**src/rtl/imm_decode_stage.sv**
```systemverilog
// Registered RV immediate decoder with a two-entry (output + skid) ready/valid buffer.
// Each entry carries the raw instruction, its extended immediate and a 3-bit format code.
module imm_decode_stage #(
    parameter int XLEN       = 32,
    parameter int ENABLE_CSR = 1
) (
    input  logic            clk,
    input  logic            rst,
    input  logic            flush,
    input  logic            in_valid,
    output logic            in_ready,
    input  logic [31:0]     in_instr,
    output logic            out_valid,
    input  logic            out_ready,
    output logic [31:0]     out_instr,
    output logic [XLEN-1:0] out_imm,
    output logic [2:0]      out_fmt
);

    localparam logic [2:0] FMT_R   = 3'd0;
    localparam logic [2:0] FMT_I   = 3'd1;
    localparam logic [2:0] FMT_S   = 3'd2;
    localparam logic [2:0] FMT_B   = 3'd3;
    localparam logic [2:0] FMT_U   = 3'd4;
    localparam logic [2:0] FMT_J   = 3'd5;
    localparam logic [2:0] FMT_Z   = 3'd6;
    localparam logic [2:0] FMT_ILL = 3'd7;

    logic [XLEN-1:0] imm_i, imm_s, imm_b, imm_u, imm_j, imm_z;
    logic [XLEN-1:0] dec_imm;
    logic [2:0]      dec_fmt;

    logic            out_valid_q;
    logic [31:0]     out_instr_q;
    logic [XLEN-1:0] out_imm_q;
    logic [2:0]      out_fmt_q;
    logic            skid_valid_q;
    logic [31:0]     skid_instr_q;
    logic [XLEN-1:0] skid_imm_q;
    logic [2:0]      skid_fmt_q;
    logic            in_ready_q;

    logic accept, drain, out_free, skid_valid_next;

    // Sign bit is folded into the replication so every layout works for XLEN 32 and 64.
    assign imm_i = {{(XLEN-12){in_instr[31]}}, in_instr[31:20]};
    assign imm_s = {{(XLEN-12){in_instr[31]}}, in_instr[31:25], in_instr[11:7]};
    assign imm_b = {{(XLEN-12){in_instr[31]}}, in_instr[7], in_instr[30:25], in_instr[11:8], 1'b0};
    assign imm_u = {{(XLEN-31){in_instr[31]}}, in_instr[30:12], 12'b0};
    assign imm_j = {{(XLEN-20){in_instr[31]}}, in_instr[19:12], in_instr[20], in_instr[30:21], 1'b0};
    assign imm_z = {{(XLEN-5){1'b0}}, in_instr[19:15]};

    always_comb begin
        dec_fmt = FMT_ILL;
        dec_imm = '0;
        case (in_instr[6:0])
            7'b0010011, 7'b0000011, 7'b1100111, 7'b0001111: begin
                dec_fmt = FMT_I;
                dec_imm = imm_i;
            end
            7'b0100011: begin
                dec_fmt = FMT_S;
                dec_imm = imm_s;
            end
            7'b1100011: begin
                dec_fmt = FMT_B;
                dec_imm = imm_b;
            end
            7'b0110111, 7'b0010111: begin
                dec_fmt = FMT_U;
                dec_imm = imm_u;
            end
            7'b1101111: begin
                dec_fmt = FMT_J;
                dec_imm = imm_j;
            end
            7'b0110011: begin
                dec_fmt = FMT_R;
            end
            7'b1110011: begin
                if (ENABLE_CSR != 0 && in_instr[14]) begin
                    dec_fmt = FMT_Z;
                    dec_imm = imm_z;
                end else begin
                    dec_fmt = FMT_I;
                    dec_imm = imm_i;
                end
            end
            7'b0011011: begin
                if (XLEN == 64) begin
                    dec_fmt = FMT_I;
                    dec_imm = imm_i;
                end
            end
            7'b0111011: begin
                if (XLEN == 64) begin
                    dec_fmt = FMT_R;
                end
            end
            default: begin
                dec_fmt = FMT_ILL;
                dec_imm = '0;
            end
        endcase
    end

    assign accept   = in_valid && in_ready_q;
    assign drain    = out_valid_q && out_ready;
    assign out_free = !out_valid_q || drain;

    always_comb begin
        skid_valid_next = skid_valid_q;
        if (out_free) begin
            skid_valid_next = skid_valid_q && accept;
        end else if (accept) begin
            skid_valid_next = 1'b1;
        end
    end

    // A skid entry always moves up before a new word; new words fill whichever slot is free in order.
    always_ff @(posedge clk) begin
        if (rst) begin
            out_valid_q  <= 1'b0;
            out_instr_q  <= '0;
            out_imm_q    <= '0;
            out_fmt_q    <= '0;
            skid_valid_q <= 1'b0;
            skid_instr_q <= '0;
            skid_imm_q   <= '0;
            skid_fmt_q   <= '0;
            in_ready_q   <= 1'b0;
        end else if (flush) begin
            out_valid_q  <= 1'b0;
            skid_valid_q <= 1'b0;
            in_ready_q   <= 1'b1;
        end else begin
            if (out_free) begin
                if (skid_valid_q) begin
                    out_valid_q <= 1'b1;
                    out_instr_q <= skid_instr_q;
                    out_imm_q   <= skid_imm_q;
                    out_fmt_q   <= skid_fmt_q;
                    if (accept) begin
                        skid_instr_q <= in_instr;
                        skid_imm_q   <= dec_imm;
                        skid_fmt_q   <= dec_fmt;
                    end
                end else if (accept) begin
                    out_valid_q <= 1'b1;
                    out_instr_q <= in_instr;
                    out_imm_q   <= dec_imm;
                    out_fmt_q   <= dec_fmt;
                end else begin
                    out_valid_q <= 1'b0;
                end
            end else if (accept) begin
                skid_instr_q <= in_instr;
                skid_imm_q   <= dec_imm;
                skid_fmt_q   <= dec_fmt;
            end
            skid_valid_q <= skid_valid_next;
            in_ready_q   <= !skid_valid_next;
        end
    end

    assign in_ready  = in_ready_q;
    assign out_valid = out_valid_q;
    assign out_instr = out_instr_q;
    assign out_imm   = out_imm_q;
    assign out_fmt   = out_fmt_q;

endmodule

```
**config.mk**
```make
export PLATFORM = ihp-sg13g2
export DESIGN_NAME = imm_decode_stage
export DESIGN_NICKNAME = d
export VERILOG_FILES = /design/src/rtl/imm_decode_stage.sv
export SDC_FILE = /design/constraint.sdc
export NUM_CORES = 1
export LEC_CHECK = 0
export BUFFER_PORTS_ARGS = -buffer_cell sg13g2_buf_2
export CORE_MARGIN = 22
export CORE_UTILIZATION = 62
export CTS_BUF_LIST = sg13g2_buf_16
export CTS_CLUSTER_DIAMETER = 200
export DETAILED_ROUTE_END_ITERATION = 12
export GPL_ROUTABILITY_DRIVEN = 1
export PLACE_DENSITY_LB_ADDON = 0.12
export SLEW_MARGIN = 5
export SYNTH_ARGS = -nofsm -noshare
export SYNTH_HDL_FRONTEND = slang
export SYNTH_SLANG_ARGS = --single-unit
```
**constraint.sdc**
```tcl
create_clock -name clk -period 2.7 [get_ports clk]
set_clock_uncertainty 0.15 [all_clocks]
set_input_delay 0.81 -clock clk [delete_from_list [all_inputs] [get_ports clk]]
set_output_delay 0.81 -clock clk [all_outputs]
set_load 0.03 [all_outputs]
```
# Yosys cells after proc, flatten, opt, wreduce, memory -nomap -nowiden
# Index checks and enable logic that the tools add are counted.
[word_totals]
inputBits = 37
register_bits = 137
[classes]
n_mux = 24
reduce_logical = 12
bitwise_logic = 1
n_eq_ne = 12
[ops]
columns = ["operator", "n"]
rows = [
  ["$mux 32", 11],
  ["$pmux 32 s6", 1],
  ["$eq 7x7->1 const B", 4],
  ["$eq 7x6->1 const B", 3],
  ["$pmux 3 s7", 1],
  ["$mux 3", 6],
  ["$eq 7x5->1 const B", 2],
  ["$eq 7x2->1 const B", 1],
  ["$eq 7x4->1 const B", 1],
  ["$mux 1", 5],
  ["$reduce_or 2->1", 2],
  ["$reduce_or 4->1", 1],
  ["$logic_and 1x1->1", 3],
  ["$reduce_and 3->1", 1],
  ["$logic_not 1->1", 2],
  ["$ne 2x2->1 const B", 1],
  ["$reduce_and 2->1", 1],
  ["$reduce_bool 2->1", 1],
  ["$logic_or 1x1->1", 1],
  ["$not 1->1", 1],
]

# Longest topological paths before layout
# Gate-level depths: netlist of the first run.
[logic_depth]
depth_word = 6
depth_mapped = 9

# Worst setup path before layout of the first run
# OpenSTA, ideal clock, no wires.
[synth_timing]
kind = "input to register"
from = "input port in_instr[5]"
to = "register out_imm_q[12] (netlist: out_imm[12])"
path_stages = 9
setup_time_ps = 138
path_buffers = 3
t_required_ps = 2412
slack_ps = 756
t_arrival_ps = 1656
cell_sequence = "buf_8 nand3_1 nor2_2 buf_8 a221oi_1 nor2b_1 buf_8 nor2_2 a221oi_1"
[synth_between]
elab_chain_len = 5
word_cells_on_any_way = 15
classes_between = "eq/ne: 10; mux: 3; reduce/logical: 2"
[synth_rtl]
columns = ["element", "line", "source"]
rows = [
  ["from (decl)", "12", "input logic [31:0] in_instr,"],
  ["$eq 7x5->1 (tied with other cells)", "56", "case (in_instr[6:0])"],
  ["$reduce_or 4->1 / $reduce_or 2->1 (equally long branches)", "56", ""],
  ["$pmux 32 s6 (*)", "56", ""],
  ["$mux 32 (*)", "148", "end else if (accept) begin"],
  ["$mux 32 (*)", "138", "if (skid_valid_q) begin"],
  ["to (signal assigned)", "141", "out_imm_q <= skid_imm_q;"],
  ["to (signal assigned)", "151", "out_imm_q <= dec_imm;"],
  ["to (decl)", "35", "logic [XLEN-1:0] out_imm_q;"],
]
# Mark *: on every way between the ends. The rest lies on a longest branch, timed or not. The select of a mux whose other input is x is not followed.
# A chain may end at the register's enable or synchronous reset.

# Worst setup path in the final report of the first run
[layout_timing]
from = "input port in_instr[6]"
to = "register out_imm_q[26] (netlist: out_imm[26])"
# The elaborated chain is that of the path after synthesis.

==> results of run 1 <==
==> stage by stage <==
| stage | setup WS, ns | util (%) |
|---|---|---|
| 6_report | 0.5039 | 84.77 |
| 5_1_grt | 0.3825 | 84.77 |
| 4_1_cts | 0.5396 | 84.77 |
| 3_5_place_dp | 0.2729 | 73.37 |
| 3_3_place_gp | 0.3565 | 73.37 |
| 2_1_floorplan | 0.7560 | - |
==> synthesized netlist by cell type (19+ instances only) <==
cell type,instances
dfrbpq_1,137
nand2_1,135
nor2_1,93
o21ai_1,78
a21oi_1,75
buf_1,43
nor3_1,37
nand3_1,27
a221oi_1,23
mux2_1,23
buf_2,19
==> worst max-delay path: cells and delay by family <==
| family | cells | cell delay, ns |
|---|---|---|
| AOI/OAI and AO/OA | 4 | 0.65 |
| buffers and inverters | 3 | 0.41 |
| and+or+nand+nor | 2 | 0.32 |
==> logic make-up (layout without fill, tap and decap cells) <==
kind of cell           Yosys count  count (layout)  share of synthesized area (%)
AO/OA/AOI/OAI                  192             192                          15.14
other                            1             137                        0.05742
flip-flops                     137             137                          53.10
buffers and inverters           81             270                          5.685
AND/OR/NAND/NOR                353             353                          22.71
multiplexers                    23              23                          3.302
==> final timing paths <==
check,startpoint,end,slack (ns),depth (start not counted)
setup / recovery,in_instr[6],out_imm[26],0.50,9
hold / removal,skid_instr_q[10],skid_instr_q[10],0.15,2
setup reg to reg,skid_valid_q,out_instr[2],0.82,8
hold reg to reg,skid_instr_q[10],skid_instr_q[10],0.15,2
==> power by group through the flow <==
stage          clock network [mW]  registers, mW  logic [mW]
6_report                     3.54           2.83       0.302
5_1_grt                      3.63           2.83       0.331
4_1_cts                      3.53           2.83       0.296
3_5_place_dp                    0           2.85       0.290
3_3_place_gp                    0           2.85       0.284
2_1_floorplan                   0           2.89       0.142
==> sequential cells by signal, summed over array words and instances, names as in the netlist <==
register and flops:
in_ready 1, out_fmt 3, out_imm 32, out_instr 32
out_valid 1, skid_fmt_q 3, skid_imm_q 32, skid_instr_q 32
skid_valid_q 1
==> routing by layer <==
| layer | up-vias | wire length (µm) | track usage [%] | part of all wire, % |
|---|---|---|---|---|
| Metal1 | 3318 | - | - | - |
| Metal2 | 3163 | 16070 | 31.88 | 53 |
| Metal3 | 349 | 12380 | 17.06 | 41 |
| Metal4 | 12 | 1979 | 0.4734 | 6.5 |
| Metal5 | - | 62 | 0 | 0.20 |
==> area by class of cell <==
class	count	area share [%]
sequential	137	39.71
timing repair buffer	201	9.812
multi-input combinational	568	30.78
clock inverter	9	0.2899
tie	137	5.883
inverter	11	0.3757
clock buffer	49	13.15
==> flow_summary.yaml, run 1 <==
pwr:
  clockPowerShare_pct: 53.0
  power.internal_mw: 5.542
  p_per_area_nw_per_um2: 394.6
  ir_drop_mv: 9.374
  totalPowerFinal_mw: 6.669
  leakage_nw: 327.1
  switching_share_pct: 16.89
  p_switching_mw: 1.126
  combinationalPowerShare_pct: 4.5
  power_frac_seq_pct: 42.5
drt:
  routed_wl_um: 30500
  via_per_inst: 6.153
  vias: 6842
  post_drt_wl_per_cell_um: 27.43
  drt_iter0_markers: 579
  postRouteAntennaNets: 0
  drc_errors: 0
  drtPass1Iterations: 5
placed_design:
  portBuffers: 105
  hpwl_um: 22100
  placed_cells: 1054
  postPlaceCellArea_um2: 14630
  globalplace.congestion: 0.5583
timing:
  fmax_mhz: 455.4
  finalHoldViolCount: 0
  period_minus_slack_ns: 2.196
  whs_ns: 0.1451
  tightestPinTransition_ns: 0.3883
  drv_slew: 0
  tns_ns: 0
  drv_fanout: 1
  fin_crit_sh_pct: 81.34
  maxSlewHeadroom_pct: 84.51
  setup_viol: 0
  rsz0062_at_grt: "false"
clock_network:
  clk_latency_ns: 0.29
  path_clk_slew_ns: 0.02
  cts_tree: "built"
  cts_setup_buffers: 0
  post_cts_resized: 0
  root_buffer: "buf_16"
  ctsHoldBuffers: 0
  clock-sinks: 137
  cts-buffers-inserted: 49
  htreeDepth: 5
  clk_path_buf_depth: 3
die:
  die_h_um: 186.8
  die-area_um2: 34890
  initial_core_util_pct: 63.39
  ios: 106
  core_area_um2: 19940
  fp-row-count: 37
  die_w_um: 186.8
  nWellTaps: 0
final_layout:
  multi_input_area_um2: 5202
  seqCellArea_um2: 6711
  fillers: 706
  stdcell_count: 1112
  final_cell_area_um2: 16900
  drive_above_1_share_pct: 15.02
  synthToLayoutAreaGrowth_pct: 33.72
  n_antenna_cell: 0
  finalNetCount: 1142
  layout_common_cells: "dfrbpq_1, tiehi, nand2_1"
logic_synthesis:
  synthDistinctLibCells: 32
  syn_area_per_cell_um2: 16.06
  synth_largest_area_cell: "dfrbpq_1"
  synth.top_cell.area_share_pct: 53.10
  ys_seq_area_share_pct: 53.10
  syn-instance-count: 787
  ys_top_cells_by_area: "dfrbpq_1, nand2_1, o21ai_1"
  ys_seq_elements: 137
  synth_warnings: 1
  dominantRegCellSynth: "dfrbpq_1"
  syn-cell-area_um2: 12640
grt:
  grt_usage_pct: 11.90
  grt_pass1_wl_um: 47170
  antenna_found_initial: 0
  grt_pass1_vias: 6775
  grt_max_degree: 17
  overflow: 0
run_status:
  failed_checks: "fanout limit"
  status: "finished, violations left"
setup_path:
  crit_path_cell_trace: "buf_2, buf_2, or2_2, o21ai_1, a221oi_1, nand2b_2, a21oi_2, buf_1, a221oi_1"
  critPathCaptureType: "flip-flop"
  required_ns: 2.69
  worstPathArrival_ns: 2.19
  worstSetupPathType: "in -> reg"
  start_kind: "input pin"
  slowest_delay_ns: 0.27
  crit_path_top_delay_cell: "a221oi_1"
  cp_max_fo: 7
job:
  maxCapViolCount: 0
min_path:
  hold_path.class: "reg -> reg"
Note: power is estimated with default switching activity, not from simulation.
==> run 2, diff against run 1 <==
--- a/config.mk
+++ b/config.mk
@@ -5,9 +5,10 @@
 export SDC_FILE = /design/constraint.sdc
 export NUM_CORES = 1
 export LEC_CHECK = 0
+export ABC_AREA = 1
 export BUFFER_PORTS_ARGS = -buffer_cell sg13g2_buf_2
 export CORE_MARGIN = 22
-export CORE_UTILIZATION = 62
+export CORE_UTILIZATION = 52
 export CTS_BUF_LIST = sg13g2_buf_16
 export CTS_CLUSTER_DIAMETER = 200
 export DETAILED_ROUTE_END_ITERATION = 12
==> constraint.sdc (replaced) <==
create_clock -name clk -period 2 [get_ports clk]
set_clock_uncertainty 0.15 [all_clocks]
set_input_delay 0.6 -clock clk [delete_from_list [all_inputs] [get_ports clk]]
set_output_delay 0.6 -clock clk [all_outputs]
set_load 0.03 [all_outputs]
==> flow_summary.yaml, run 2 <==
drt:
  routed_wl_um: 27640
  vias: 6318
  postRouteAntennaNets: 0
  drt_iter0_markers: 365
  drc_errors: 0
  via_per_inst: 5.557
  post_drt_wl_per_cell_um: 24.31
  drtPass1Iterations: 4
setup_path:
  critPathCaptureType: "flip-flop"
  worstPathArrival_ns: 1.68
  start_kind: "input pin"
  crit_path_cell_trace: "buf_2, nor2_2, inv_2, nor2_2, nand2_2, nor2_1, nor2_1, nand3_1, buf_1, buf_1, nand2_1, a21oi_1"
  worstSetupPathType: "in -> reg"
  cp_max_fo: 8
  crit_path_top_delay_cell: "buf_1"
  required_ns: 1.99
  slowest_delay_ns: 0.19
min_path:
  hold_path.class: "reg -> reg"
logic_synthesis:
  synthDistinctLibCells: 24
  yosysMostFrequentCell: "a21oi_1"
  ys_seq_area_share_pct: 54.44
  ys_seq_elements: 137
  ys_top_cells_by_area: "dfrbpq_1, a21oi_1, o21ai_1"
  synth.top_cell.area_share_pct: 54.44
  synth_largest_area_cell: "dfrbpq_1"
  synth_warnings: 1
  syn_area_per_cell_um2: 15.55
  dominantRegCellSynth: "dfrbpq_1"
  synth_common_cells: "a21oi_1, o21ai_1, dfrbpq_1"
  syn-cell-area_um2: 12330
  syn-instance-count: 793
pwr:
  switching_share_pct: 16.72
  p_switching_mw: 1.506
  leakage_nw: 515.6
  ir_drop_mv: 14.70
  totalPowerFinal_mw: 9.004
  clockPowerShare_pct: 52.9
  p_per_area_nw_per_um2: 528.5
  power.internal_mw: 7.498
  combinationalPowerShare_pct: 4.5
  power_frac_seq_pct: 42.6
clock_network:
  post_cts_resized: 0
  path_clk_slew_ns: 0.02
  clock-sinks: 137
  cts_setup_buffers: 0
  cts_tree: "built"
  root_buffer: "buf_16"
  clk_path_buf_depth: 3
  ctsHoldBuffers: 0
  clk_latency_ns: 0.29
  htreeDepth: 5
  cts-buffers-inserted: 49
timing:
  setup_viol: 0
  maxSlewHeadroom_pct: 88.44
  finalHoldViolCount: 0
  fmax_mhz: 592.4
  setup_ws_ns: 0.3118
  drv_slew: 0
  tns_ns: 0
  drv_fanout: 1
  fin_crit_sh_pct: 84.41
  tightestPinTransition_ns: 0.2899
  rsz0062_at_grt: "false"
  period_minus_slack_ns: 1.688
run_status:
  failed_checks: "fanout limit"
  status: "finished, violations left"
final_layout:
  layout_commonest_cell: "a21oi_1"
  finalNetCount: 1167
  layout_common_cells: "a21oi_1, o21ai_1, dfrbpq_1, tiehi, buf_2"
  synthToLayoutAreaGrowth_pct: 38.20
  fillers: 1081
  n_antenna_cell: 0
  stdcell_count: 1137
  drive_above_1_share_pct: 21.37
die:
  core_area_um2: 23220
  ios: 106
  initial_core_util_pct: 53.09
  die_w_um: 198.0
  nWellTaps: 0
  die-area_um2: 39200
  fp-row-count: 40
  die_h_um: 198.0
grt:
  grt_max_degree: 17
  grt_pass1_vias: 6316
  overflow: 0
  grt_pass1_wl_um: 42110
  antenna_found_initial: 0
  grt_usage_pct: 9.439
placed_design:
  globalplace.congestion: 0.5156
  hpwl_um: 20890
  placed_cells: 1079
  pre_cts_slack_ns: 0.06881
  portBuffers: 105
job:
  maxCapViolCount: 0
==> run 2: cell types whose count changed after synthesis, moves of 11 or more <==
| cell | previous run | this run |
|---|---|---|
| nand2_1 | 135 | 61 |
| nand2_2 | 0 | 33 |
| a221oi_1 | 23 | 0 |
| o21ai_1 | 78 | 142 |
| a21oi_1 | 75 | 169 |
| nand2b_1 | 12 | 1 |
| nor3_1 | 37 | 1 |
| inv_1 | 9 | 48 |
| nand3_1 | 27 | 6 |
| mux2_1 | 23 | 0 |
==> run 2: power by group through the flow <==
stage,clock [mW],combinational (mW),sequential [mW]
after floorplan,0,0.168,3.92
after global placement,0,0.396,3.86
after detailed placement,0,0.397,3.86
after CTS,4.79,0.402,3.84
after global routing,4.93,0.447,3.84
final,4.76,0.405,3.84
==> run 2: final cells by class <==
type,count,area (µm²),area share (%)
tie cells,137,994.3,5.835
inverters,53,301.2,1.768
multi-input cells,540,4777,28.04
clock inverters,9,48.99,0.2875
repair buffers,212,1983,11.64
clock buffers,49,2223,13.04
flip-flops and latches,137,6711,39.39
==> run 2: final timing paths <==
kind | slack (ns) | cells after the start | start | to
max | 0.31 | 12 | in_instr[2] | out_imm[9]
min | 0.13 | 2 | skid_instr_q[5] | skid_instr_q[5]
min reg2reg | 0.13 | 2 | skid_instr_q[5] | skid_instr_q[5]
max reg2reg | 0.46 | 7 | skid_valid_q | out_instr[29]
==> run 2: critical path: cells and delay by family <==
family | cells | cell delay (ns)
AO/OA/AOI/OAI | 1 | 0.10
buffers and inverters | 4 | 0.44
AND/OR/NAND/NOR | 7 | 0.54
==> run 2: routing by layer <==
metal | track usage, % | routed length [µm]
Metal2 | 23.25 | 14540
Metal3 | 15.26 | 12140
Metal4 | 0.1478 | 849
Metal5 | 0 | 106
==> run 2: cells by family after synthesis <==
logic type | synth area share (%)
AOI/OAI and AO/OA | 24.38
and+or+nand+nor | 14.36
DFF | 54.44
buffers and inverters | 6.755
other | 0.05887
==> run 2: metrics by stage <==
stage	util (%)	area [µm²]	hold slack [ns]
2_1_floorplan	-	13320	0.1167
3_3_place_gp	63.59	14770	0.1264
3_5_place_dp	63.59	14770	0.1291
4_1_cts	73.37	17040	0.1352
5_1_grt	73.37	17040	0.1527
6_report	73.37	17040	0.1339
==> run 3, diff against run 2 <==
--- a/config.mk
+++ b/config.mk
@@ -8,7 +8,7 @@
 export ABC_AREA = 1
 export BUFFER_PORTS_ARGS = -buffer_cell sg13g2_buf_2
 export CORE_MARGIN = 22
-export CORE_UTILIZATION = 52
+export CORE_UTILIZATION = 57
 export CTS_BUF_LIST = sg13g2_buf_16
 export CTS_CLUSTER_DIAMETER = 200
 export DETAILED_ROUTE_END_ITERATION = 12
==> constraint.sdc (replaced) <==
create_clock -name clk -period 1.6 [get_ports clk]
set_clock_uncertainty 0.15 [all_clocks]
set_input_delay 0.48 -clock clk [delete_from_list [all_inputs] [get_ports clk]]
set_output_delay 0.48 -clock clk [all_outputs]
set_load 0.03 [all_outputs]
==> flow_summary.yaml, run 3 (synthesis results as in run 2) <==
run_status:
  status: "finished, violations left"
  failed_checks: "fanout limit"
setup_path:
  crit_path_top_delay_cell: "nand3_1"
  worstSetupPathType: "in -> reg"
  critical_path_depth: 12
  crit_family: "simple AND/OR/NAND/NOR gates"
  reg2reg_from: "skid_valid_q"
  worstPathBufferInverterCount: 3
  timing.critical_path.from: "in_instr[2]"
  required_ns: 1.62
  cp_max_fo: 7
  start_kind: "input pin"
  critPathCaptureType: "flip-flop"
  slowest_delay_ns: 0.19
  crit_path_cell_trace: "buf_2, nor2_2, buf_1, nand2b_1, nand2_1, a21oi_2, nand3_1, nand2_2, buf_4, nand2_2, nor2_1, nor2_1"
  r2r_slack_ns: 0.13
  reg2reg_depth: 7
  worstPathArrival_ns: 1.53
placed_design:
  globalplace.congestion: 0.5254
  hpwl_um: 21650
  postPlaceCellArea_um2: 15260
  portBuffers: 105
  placed_cells: 1123
die:
  core_area_um2: 21100
  die_w_um: 191.1
  ios: 106
  die_h_um: 191.1
  fp-row-count: 38
  die-area_um2: 36510
  initial_core_util_pct: 58.44
  nWellTaps: 0
timing:
  rsz0062_at_grt: "false"
  period_minus_slack_ns: 1.511
  fin_crit_sh_pct: 94.46
  maxSlewHeadroom_pct: 89.38
  finalHoldViolCount: 0
  fmax_mhz: 661.6
  drv_slew: 0
  setup_viol: 0
  drv_fanout: 1
  tightestPinTransition_ns: 0.2663
clock_network:
  cts_tree: "built"
  ctsHoldBuffers: 0
  clk_path_buf_depth: 3
  root_buffer: "buf_16"
  clk_latency_ns: 0.28
  path_clk_slew_ns: 0.02
  cts_setup_buffers: 0
  htreeDepth: 5
  clock-sinks: 137
  cts-buffers-inserted: 49
drt:
  wl_metal2_um: 16200
  via_per_inst: 5.666
  wl_metal4_um: 1111
  vias: 6692
  postRouteAntennaNets: 0
  drt_iter0_markers: 473
  drtPass1Iterations: 5
  drc_errors: 0
  post_drt_wl_per_cell_um: 25.32
  dr_wl_metal3_um: 12530
  routed_wl_um: 29900
final_layout:
  seqCellArea_um2: 6711
  drive_above_1_share_pct: 22.35
  fillers: 793
  layout_commonest_cell: "a21oi_1"
  final_cell_area_um2: 17540
  layout_common_cells: "a21oi_1, o21ai_1, dfrbpq_1, tiehi, buf_2"
  finish.utilization_pct: 83.14
  stdcell_count: 1181
  multi_input_area_um2: 4781
  finalNetCount: 1211
  synthToLayoutAreaGrowth_pct: 42.27
  n_antenna_cell: 0
grt:
  grt_usage_pct: 11.04
  grt_max_degree: 17
  grt_pass1_wl_um: 46100
  antenna_found_initial: 0
  grt_pass1_vias: 6800
  overflow: 0
pwr:
  leakage_nw: 380.8
  p_per_area_nw_per_um2: 644.3
  totalPowerFinal_mw: 11.30
  ir_drop_mv: 8.982
min_path:
  min_from: "skid_instr_q[25]"
  hold_depth: 2
  hold_path.class: "reg -> reg"
job:
  maxCapViolCount: 0
## run 3: changes by cell type in the layout (fill, tap and decap cells not counted), sizes merged
cell,previous run,this run
buf,261,305
## run 3: final timing paths
path | to
setup reg to reg | out_instr[19]
hold / removal | skid_instr_q[25]
setup / recovery | skid_imm_q[24]
hold reg to reg | skid_instr_q[25]
## run 3: through the flow
| stage | hold WS [ns] | setup slack [ns] | setup TNS, ns |
|---|---|---|---|
| floorplan | 0.1167 | 0.08484 | 0 |
| global placement | 0.1265 | -0.1341 | -6.473 |
| global route | 0.1492 | 0.02690 | 0 |
| CTS | 0.1347 | 0.03140 | 0 |
| detailed placement | 0.1283 | -0.1514 | -9.066 |
| finish | 0.1357 | 0.08859 | 0 |
## run 3: per-layer routing
layer / track usage (%) / vias to the layer above / part of all wire [%]
Metal5: 0 / - / 0.19
Metal4: 0 / 8 / 3.7
Metal3: 16.66 / 216 / 42
Metal2: 28.95 / 3058 / 54
Metal1: - / 3410 / -
## run 3: area by class of cell
cell class                      count  share of cell area, %
Multi-Input combinational cell    540                  27.26
Inverter                           53                  1.728
Timing Repair Buffer              256                  14.13
Clock inverter                      9                 0.2793
Sequential cell                   137                  38.26
Tie cell                          137                  5.669
Clock buffer                       49                  12.67
## run 3: worst register-to-register path, delay by kind of cell, from the launching register on
family          cells  stage delay (ns)
buf+inv             4             0.67
flops               1             0.29
compound gates      2             0.17
simple gates        1             0.05
## run 3: what timing repair did
item | 4_1_cts | 5_1_grt
hold endpoints to repair | 0 | 0
resized for setup | 0 | 2
endpoints found under the setup margin | 0 | 45
## run 3: report_power, final
part           switching (mW)  internal [mW]  total, mW
clock                    1.52           4.44       5.96
sequential             0.0348           4.76       4.80
combinational           0.355          0.184      0.539
total                    1.91           9.39       11.3
